**config.mk**
```make
export PLATFORM = ihp-sg13g2
export DESIGN_NAME = frame_sync_buffer
export DESIGN_NICKNAME = d
export VERILOG_FILES = /design/src/rtl/frame_sync_buffer.sv
export SDC_FILE = /design/constraint.sdc
export NUM_CORES = 1
export LEC_CHECK = 0
export ABC_AREA = 1
export BUFFER_PORTS_ARGS = -buffer_cell sg13g2_buf_4
export CELL_PAD_IN_SITES_DETAIL_PLACEMENT = 0
export CELL_PAD_IN_SITES_GLOBAL_PLACEMENT = 2
export CORE_MARGIN = 20
export CORE_UTILIZATION = 41
export DETAILED_ROUTE_END_ITERATION = 10
export PLACE_DENSITY = 0.86
export SETUP_SLACK_MARGIN = 0.4
export SLEW_MARGIN = 20
export SYNTH_ARGS = -nofsm -noshare
export SYNTH_HDL_FRONTEND = slang
export SYNTH_SLANG_ARGS = --single-unit
```
**constraint.sdc**
```tcl
create_clock -name clk -period 1.2 [get_ports clk]
set_input_delay 0.06 -clock clk [delete_from_list [all_inputs] [get_ports clk]]
set_output_delay 0.06 -clock clk [all_outputs]
set_load 0.005 [all_outputs]
```
**src/rtl/frame_sync_buffer.sv**
```systemverilog
// frame_sync_buffer: triple-register (back / shadow / front) frame buffer.
// The producer fills the back buffer and commits a frame. The display-side
// front buffer only changes at the start of vertical blanking, so the picture
// generator never sees a partially updated frame. IMMEDIATE=1 bypasses the
// vblank wait and promotes every commit straight to the front buffer.
module frame_sync_buffer #(
   parameter int             CH        = 10,
   parameter int             W         = 10,
   parameter logic [W-1:0]   RST_VAL   = '0,
   parameter int             IMMEDIATE = 0,
   parameter int             IW        = (CH > 1) ? $clog2(CH) : 1
) (
   input  logic              clk,
   input  logic              rst,
   input  logic              wr_en,
   input  logic [IW-1:0]     wr_idx,
   input  logic [W-1:0]      wr_data,
   input  logic              commit,
   input  logic              vs_n,
   output logic [CH*W-1:0]   front_data,
   output logic              pending,
   output logic              swap,
   output logic [7:0]        drop_cnt
);

   logic [W-1:0]  back_q   [CH];
   logic [W-1:0]  shadow_q [CH];
   logic [W-1:0]  front_q  [CH];
   logic [W-1:0]  snap     [CH];
   logic [CH-1:0] wr_hit;
   logic          vs_q;
   logic          vb_start;
   logic          promote;

   assign vb_start = vs_q & ~vs_n;
   assign promote  = vb_start & pending;

   // Decode the write index; out-of-range indices match no channel.
   // The snapshot merges a same-cycle write so commit captures it.
   always_comb begin
      for (int i = 0; i < CH; i++) begin
         wr_hit[i] = wr_en && (int'(wr_idx) == i);
         snap[i]   = wr_hit[i] ? wr_data : back_q[i];
      end
   end

   // Flatten the front buffer, channel i at bits [i*W +: W].
   always_comb begin
      front_data = '0;
      for (int i = 0; i < CH; i++) begin
         front_data[i*W +: W] = front_q[i];
      end
   end

   // Buffer storage, commit/promotion sequencing and drop accounting.
   always_ff @(posedge clk) begin
      if (rst) begin
         for (int i = 0; i < CH; i++) begin
            back_q[i]   <= RST_VAL;
            shadow_q[i] <= RST_VAL;
            front_q[i]  <= RST_VAL;
         end
         pending  <= 1'b0;
         swap     <= 1'b0;
         drop_cnt <= 8'd0;
         vs_q     <= 1'b1;
      end else begin
         vs_q <= vs_n;
         swap <= 1'b0;
         for (int i = 0; i < CH; i++) begin
            if (wr_hit[i]) back_q[i] <= wr_data;
         end
         if (IMMEDIATE != 0) begin
            // Bypass: every commit goes straight to the display.
            if (commit) begin
               for (int i = 0; i < CH; i++) begin
                  shadow_q[i] <= snap[i];
                  front_q[i]  <= snap[i];
               end
               swap <= 1'b1;
            end
         end else begin
            if (promote) begin
               for (int i = 0; i < CH; i++) begin
                  front_q[i] <= shadow_q[i];
               end
               swap <= 1'b1;
            end
            if (commit) begin
               for (int i = 0; i < CH; i++) begin
                  shadow_q[i] <= snap[i];
               end
               pending <= 1'b1;
               // A same-cycle promotion consumes the old shadow, so no drop.
               if (pending && !promote && drop_cnt != 8'hFF) begin
                  drop_cnt <= drop_cnt + 8'd1;
               end
            end else if (promote) begin
               pending <= 1'b0;
            end
         end
      end
   end

endmodule
```
==> flow_summary.yaml, run 1 <==
floorplan:
  taps: 0
  core.rowCount: 64
  die-area_sq_um: 82000
  initial_utilization_pct: 41.8
  io-pin-count: 129
  core_area_sq_um: 59600
  fp.dieW_um: 286
  fp.dieH_um: 286
logic_synthesis:
  synth-seq-area-share_pct: 61.2
  yosysUniqueCellTypes: 26
  syn_area_per_cell_sq_um: 19.5
  yosys_warnings: 1
  synthSimpleGateAreaFrac_pct: 17.4
  synth-seq-cells: 311
  synth_comb_area_leader: "simple AND/OR/NAND/NOR gates"
  syn_area_sq_um: 24900
  netlist_instances: 1278
  synth_compound_area_share_pct: 11.3
  synthXorXnorAreaFrac_pct: 0.233
  muxShareOfSynthArea_pct: 0
timing:
  rsz0062_at_grt: "yes"
  setup_tns_ns: 0
  finalCriticalPeriod_ns: 1.02
  slew_headroom_pct: 90.3
  worst_pin_slew_ns: 0.242
  period_share_pct: 85.1
  hold_viol_final: 0
  fin_skew_ns: 0.00778
  drv_fanout: 0
  finalSetupViolCount: 0
  drv_slew: 0
  max_freq_ghz: 0.979
finish:
  mostFrequentLayoutCells: "tiehi (311), dfrbpq_1 (306), o21ai_1 (302)"
  antennaDiodeCount: 0
  regArea_sq_um: 15200
  final_nets: 1869
  multiInputGateArea_sq_um: 7280
  syn_to_final_growth_pct: 28.8
  layout_commonest_cell: "tiehi"
  nFillCells: 3227
  drive_gt1_share_pct: 25.8
power:
  p_clk_share_pct: 35.3
  power_frac_comb_pct: 4.3
  p_per_area_nw_per_um2: 737
  power.ir.vdd_worst_uv: 15500
  power.total_mw: 23.6
  swShare_pct: 15.2
  p_switching_mw: 3.58
  internal-power_mw: 20.1
  power_frac_seq_pct: 60.4
  leakage_nw: 1960
setup_path:
  cp-end-kind: "flop"
  worstPathMaxFanout: 3
  cp.arrival_ns: 1.20
  start_kind: "flop"
  required_ns: 1.38
  path_class: "flop to flop"
route:
  wl_per_cell_um: 23.9
  wl_um: 44200
  first_pass_iters: 4
  num_vias: 9199
  final_antenna_net_count: 0
  wl_metal4_um: 524
  wl_metal2_um: 24400
  drc: 0
  viasPerCell: 4.97
  wl_metal3_um: 19300
  first_iter_violations: 245
clocking:
  cts_root_buffer: "buf_8"
  clkTransAtPathRegs_ns: 0.03
  cts_sinks: 311
  clk_path_buf_depth: 3
  cts_max_level: 3
  clk_latency_ns: 0.31
  cts_tree: "built"
  cts_buffers: 48
global_route:
  grt_pass1_wl_um: 66700
  grt_pass1_vias: 9824
  overflow: 0
  antenna_found_initial: 0
  grt_use_total_pct: 6.96
  grt_start_max_net_pins: 9
placed_design:
  hpwlAfterDp_um: 32800
  gp_congestion: 0.498
  port_buffers: 128
min_path:
  hold_class: "primary input to flop"
run_status:
  outcome: "complete, no violations"
flow_run:
  maxCapViolCount: 0
synth_stat cells (all sizes together):
library cell	instances	share of area, %
a21oi	7	0.26
buf	88	7.3
dfrbpq	311	61
inv	113	2.6
nand2	222	8.0
nand2b	101	5.2
nand3	8	0.29
nand4	1	0.044
nor2	107	3.1
nor2b	4	0.17
nor3	8	0.52
nor4	1	0.044
o21ai	302	11
tiehi	1	0.029
xnor2	4	0.23
power groups by stage:
stage / Sequential (mW) / Combinational, mW / Clock [mW]
finish: 14.3 / 1.02 / 8.34
detailed placement: 14.4 / 0.802 / 0
CTS: 14.3 / 0.872 / 8.47
global route: 14.3 / 1.13 / 8.81
global placement: 14.4 / 0.793 / 0
floorplan: 14.4 / 0.623 / 0
critical path, stage by stage, from the launching register on:
cell	delay (ns)
dfrbpq_2	0.20
buf_8	0.08
nand3_1	0.15
nor3_2	0.13
buf_1	0.10
buf_1	0.06
nand3_1	0.08
a21oi_1	0.09
per-layer routing:
metal   track usage (%)  part of all wire (%)
Metal2             16.9                    55
Metal3             11.4                    44
Metal4            0.142                   1.2
Metal5                0                     0
sequential cells by signal, summed over array words and instances, names as in the netlist:
register and cells:
back_q 100, front_q 100, shadow_q 100, drop_cnt 8, pending 1, swap 1, vs_q 1
logic make-up after synthesis:
group | count (synthesis)
buf+inv | 201
flops | 311
compound gates | 309
xor+xnor | 4
other cells | 1
simple gates | 452
through the flow:
step                      hold slack, ns  cell area, sq um  util (%)  setup slack, ns  std cells
after CTS                       0.000908             31200      52.4            0.200       1836
after global placement             0.235             28700      48.1            0.123       1769
after detailed placement           0.233             28700      48.1           0.0985       1769
after global routing             0.00855             32100      53.8            0.102       1850
final                             0.0315             32100      53.8            0.178       1850
after floorplan                    0.157             27200         -            0.307       1588
cell type report:
cell class	count	share of cell area, %
sequential	311	47.5
timing repair buffer	300	14.4
clock inverter	1	0.0170
clock buffer	49	6.32
multi-input combinational	765	22.7
inverter	113	2.05
tie	311	7.04
final timing paths:
check | from | depth (start not counted) | slack [ns] | to
setup / recovery | drop_cnt[0] | 7 | 0.18 | drop_cnt[5]
hold / removal | rst | 4 | 0.03 | drop_cnt[1]
hold reg to reg | shadow_q[4][7] | 2 | 0.28 | front_q[4][7]
setup reg to reg | drop_cnt[0] | 7 | 0.18 | drop_cnt[5]
timing repair:
item	CTS	global route
endpoints found under the hold margin	2	0
pin swaps	6	16
setup endpoints to repair	110	119
hold buffers	3	0
setup buffers	14	14
resized for setup	45	77
(Power assumes the default switching activity.)
==> run 2, diff against run 1 <==
CORE_MARGIN = not set   (was 20)
==> run 2 against run 1 <==
Routed wire length down 2.4%. Core utilization down 0.093 points. Via count down 0.33%. Clock power about the same. Global-route usage up 0.052 points. Final cell count up 1.1%. Setup slack worse by 0.0052 ns. Power down 0.37%. Clock skew up 0.00051 ns. First-iteration DRC count up 19%. Sequential share of layout area up 0.18 points. Flip-flop and latch count unchanged. Critical path type unchanged. Critical endpoint is now front_q[2][2]. Highest routed layer unchanged.
==> flow_summary.yaml, run 2 (synthesis results as in run 1) <==
finish:
  final_nets: 1889
  drive_gt1_share_pct: 25.3
  antennaDiodeCount: 0
  layout_commonest_cell: "tiehi"
  largest_registers: "back_q x100, front_q x100, shadow_q x100"
  mostFrequentLayoutCells: "tiehi (311), dfrbpq_1 (305), o21ai_1 (302)"
  final_cells: 1870
  syn_to_final_growth_pct: 28.4
clocking:
  clk_path_buf_depth: 3
  cts_buffers: 48
  cts_max_level: 3
  clk_latency_ns: 0.31
  cts_tree: "built"
  cts_sinks: 311
  cts_root_buffer: "buf_8"
  clkTransAtPathRegs_ns: 0.03
timing:
  rsz0062_at_grt: "yes"
  drv_fanout: 0
  finalCriticalPeriod_ns: 1.03
  hold_viol_final: 0
  finalSetupViolCount: 0
  slew_headroom_pct: 90.5
  fin_ws_ns: 0.173
  holdWs_ns: 0.0203
  drv_slew: 0
  fin_skew_ns: 0.00829
  max_freq_ghz: 0.974
  setup_tns_ns: 0
  worst_pin_slew_ns: 0.238
  period_share_pct: 85.6
setup_path:
  reg2reg_setup_slack_ns: 0.17
  cp-end-kind: "flop"
  worstPathMaxFanout: 8
  critical-path-slowest-cell: "dfrbpq_1"
  cp.arrival_ns: 1.20
  crit_end: "front_q[2][2]"
  r2r_end: "front_q[2][2]"
  start_kind: "flop"
  critical_path.cell_chain: "inv_2 -> nor3_2 -> inv_2 -> nor2_2 -> buf_16 -> buf_16 -> buf_1 -> nand2_2 -> o21ai_1"
  cp_slowest_stage_delay_ns: 0.18
  reg2reg_depth: 9
  r2r-start: "vs_q"
  crit_start: "vs_q"
  required_ns: 1.37
  path_class: "flop to flop"
placed_design:
  gp_congestion: 0.486
  dp_cells: 1769
  port_buffers: 128
  place_ws_ns: 0.0689
  hpwlAfterDp_um: 32200
route:
  viasPerCell: 4.90
  final_antenna_net_count: 0
  drc: 0
  wl_um: 43200
  wl_metal3_um: 18800
  num_vias: 9169
  first_pass_iters: 4
  wl_per_cell_um: 23.1
  wl_metal4_um: 342
  first_iter_violations: 292
  wl_metal2_um: 24000
floorplan:
  die-area_sq_um: 79200
  initial_utilization_pct: 41.9
  fp.dieH_um: 281
  io-pin-count: 129
  core.rowCount: 64
  core_area_sq_um: 59500
  fp.dieW_um: 281
  taps: 0
global_route:
  grt_pass1_wl_um: 66200
  grt_start_max_net_pins: 9
  antenna_found_initial: 0
  grt_pass1_vias: 9727
  grt_use_total_pct: 7.01
  overflow: 0
min_path:
  hp-start: "commit"
  hold_class: "primary input to flop"
  hold_depth: 3
power:
  p_per_area_nw_per_um2: 737
  leakage_nw: 1960
  power.ir.vdd_worst_uv: 15700
run_status:
  outcome: "complete, no violations"
flow_run:
  maxCapViolCount: 0
==> run 2: final cells by class <==
class	count	area, sq um
clock inverters	1	5.44
repair buffers	320	4470
clock buffers	49	2030
inverters	113	664
fillers	3214	27500
multi-input cells	765	7280
tie cells	311	2260
flip-flops and latches	311	15200
==> run 2: metal layers <==
metal,up-vias,share of wire [%],track usage [%]
Metal1,5200,-,-
Metal2,3915,56,17.1
Metal3,54,44,11.4
Metal4,0,0.79,0.0378
Metal5,-,0,0
==> run 2: worst min path at each step <==
stage | to | slack (ns)
3_5_place_dp | vs_q | 0.23
6_report | shadow_q[6][4] | 0.02
3_3_place_gp | vs_q | 0.23
5_1_grt | shadow_q[6][4] | 0.003
4_1_cts | shadow_q[6][4] | 0.004
2_1_floorplan | vs_q | 0.16
==> run 2: per-stage QoR <==
stage          total power, mW  util (%)  instance area, sq um
4_1_cts                   23.6      53.0                 31500
6_report                  23.6      53.7                 32000
3_3_place_gp              15.2      48.4                 28800
5_1_grt                   24.2      53.7                 32000
3_5_place_dp              15.2      48.4                 28800
2_1_floorplan             15.0         -                 27200
==> run 2: report_power, final <==
part	internal, mW	switching, mW
clock network	5.38	2.93
logic	0.392	0.573
registers	14.2	0.0455
total	20.0	3.55
==> run 2: worst max-delay path: cells and delay by family, from the launching register on <==
kind                   cells  cell delay (ns)
AO/OA/AOI/OAI              1             0.04
buffers and inverters      5             0.36
flip-flops                 1             0.18
AND/OR/NAND/NOR            3             0.29
==> run 2: repair_timing <==
item | 4_1_cts | 5_1_grt
pin swaps | 9 | 11
hold buffers | 4 | 0
setup buffers | 20 | 27
hold endpoints to repair | 6 | 0
resized for setup | 44 | 33
endpoints found under the setup margin | 111 | 124
==> run 3, diff against run 2 <==
CELL_PAD_IN_SITES_DETAIL_PLACEMENT = not set   (was 0)
CELL_PAD_IN_SITES_GLOBAL_PLACEMENT = not set   (was 2)
CORE_UTILIZATION = 53   (was 41)
PLACE_DENSITY = 0.8   (was 0.86)
==> run 3 against run 2 <==
First-iteration DRC count is 51% higher. Flip-flop and latch count stayed put. Global-route usage is 2.3 points higher. Routed wire length is 6.8% higher. Count of clock-buffer cells in the layout stayed put. Die area is 20% lower. Clock skew is 0.0058 ns higher. Sequential power hardly changed. Non-clock buffer count is 26 higher. Sequential share of layout area is 0.64 points lower.
==> flow_summary.yaml, run 3 (synthesis results as in run 1) <==
global_route:
  antenna_found_initial: 0
  grt_use_total_pct: 9.29
  grt_pass1_vias: 10100
  grt_pass1_wl_um: 69400
  overflow: 0
  grt_start_max_net_pins: 9
timing:
  hold_viol_final: 0
  fin_skew_ns: 0.0141
  setup_tns_ns: 0
  drv_fanout: 0
  finalCriticalPeriod_ns: 1.03
  period_share_pct: 86.2
  drv_slew: 0
  max_freq_ghz: 0.967
  worst_pin_slew_ns: 0.219
  rsz0062_at_grt: "yes"
  finalSetupViolCount: 0
  slew_headroom_pct: 91.3
finish:
  antennaDiodeCount: 0
  multiInputGateArea_sq_um: 7250
  utilization_pct: 70.8
  largest_registers: "back_q x100, front_q x100, shadow_q x100"
  drive_gt1_share_pct: 24.8
  syn_to_final_growth_pct: 30.1
  regArea_sq_um: 15200
  nFillCells: 1963
  final_nets: 1915
  layout_commonest_cell: "tiehi"
  mostFrequentLayoutCells: "tiehi (311), dfrbpq_1 (307), o21ai_1 (302)"
setup_path:
  crit_family: "buffers and inverters"
  critical_path.cell_chain: "inv_2 -> nor3_2 -> inv_2 -> buf_1 -> nand2_2 -> buf_2 -> buf_8 -> buf_2 -> o21ai_1"
  cp_slowest_stage_delay_ns: 0.19
  critical-path-slowest-cell: "dfrbpq_1"
  r2r-start: "pending"
  cp-end-kind: "flop"
  required_ns: 1.37
  worstPathMaxFanout: 7
  worst-path-buf-inv: 6
  crit_cells: 9
  crit_start: "pending"
  cp.arrival_ns: 1.21
  path_class: "flop to flop"
  reg2reg_depth: 9
  start_kind: "flop"
route:
  first_pass_iters: 4
  wl_per_cell_um: 24.3
  wl_metal2_um: 26300
  num_vias: 9905
  drc: 0
  wl_um: 46100
  final_antenna_net_count: 0
  wl_metal3_um: 18300
  viasPerCell: 5.22
  first_iter_violations: 441
  wl_metal4_um: 1470
placed_design:
  port_buffers: 128
  hpwlAfterDp_um: 32500
  gp_congestion: 0.497
clocking:
  clk_path_buf_depth: 3
  clkTransAtPathRegs_ns: 0.03
  cts_root_buffer: "buf_8"
  cts_max_level: 3
  cts_buffers: 48
  cts_sinks: 311
  clk_latency_ns: 0.31
  cts_tree: "built"
floorplan:
  core_area_sq_um: 45700
  die-area_sq_um: 63400
  fp.dieH_um: 252
  io-pin-count: 129
  initial_utilization_pct: 54.4
  core.rowCount: 56
  fp.dieW_um: 252
  taps: 0
power:
  internal-power_mw: 20.1
  power.ir.vdd_worst_uv: 48000
  p_switching_mw: 3.55
  p_per_area_nw_per_um2: 730
  power_frac_seq_pct: 60.5
  p_clk_share_pct: 35.1
  swShare_pct: 15.0
  power_frac_comb_pct: 4.5
  leakage_nw: 1110
run_status:
  outcome: "complete, no violations"
flow_run:
  maxCapViolCount: 0
min_path:
  hp-start: "wr_data[7]"
  hold_depth: 3
  hold_class: "primary input to flop"
run 3: cell count changes in the layout (fill, tap and decap cells not counted), sizes merged:
cell,delta
buf,+25
dlygate4sd3,+1
run 3: power groups by stage:
| stage | clock [mW] | combinational, mW | sequential (mW) |
|---|---|---|---|
| 5_1_grt | 8.71 | 1.15 | 14.3 |
| 3_3_place_gp | 0 | 0.755 | 14.4 |
| 2_1_floorplan | 0 | 0.623 | 14.4 |
| 3_5_place_dp | 0 | 0.774 | 14.4 |
| 6_report | 8.28 | 1.06 | 14.3 |
| 4_1_cts | 8.34 | 0.907 | 14.3 |
run 3: per-layer routing:
metal   global-route usage (%)  share of wire (%)  vias up
Metal1                       -                  -     5247
Metal2                    24.8                 57     4456
Metal3                    13.4                 40      202
Metal4                   0.123                3.2        0
Metal5                       0                  0        -
run 3: layout make-up:
cell class | instances | area share [%]
Clock inverter | 1 | 0.0168
Multi-Input combinational cell | 765 | 22.4
Sequential cell | 311 | 47.1
Tie cell | 311 | 6.97
Clock buffer | 49 | 6.26
Timing Repair Buffer | 346 | 15.3
Inverter | 113 | 2.02
run 3: timing repair:
item	CTS	global route
endpoints found under the hold margin	5	0
pin swaps	9	17
setup buffers	42	24
setup endpoints to repair	110	120
resized for setup	66	55
hold buffers	5	0
run 3: metrics by stage:
step / cells / worst slack, ns / cell area (sq um) / hold slack (ns) / power, mW
floorplan: 1588 / 0.307 / 27200 / 0.157 / 15.0
global placement: 1775 / 0.141 / 28600 / 0.236 / 15.2
detailed placement: 1775 / 0.0929 / 28600 / 0.236 / 15.2
CTS: 1872 / 0.188 / 31600 / 0.0202 / 23.5
global route: 1896 / 0.0804 / 32400 / 0.0180 / 24.2
finish: 1896 / 0.165 / 32400 / 0.0398 / 23.6
run 3: path summary, 6_finish.rpt:
path                            slack [ns]       endpoint
worst max-delay path                  0.17  front_q[8][9]
worst min-delay path                  0.04   back_q[6][7]
worst max register to register        0.17  front_q[8][9]
worst min register to register        0.28  front_q[9][4]
run 3: tightest hold or removal path, stage by stage:
cell and delay [ns]:
buf_4 0.09, o21ai_1 0.13, nor2_1 0.03
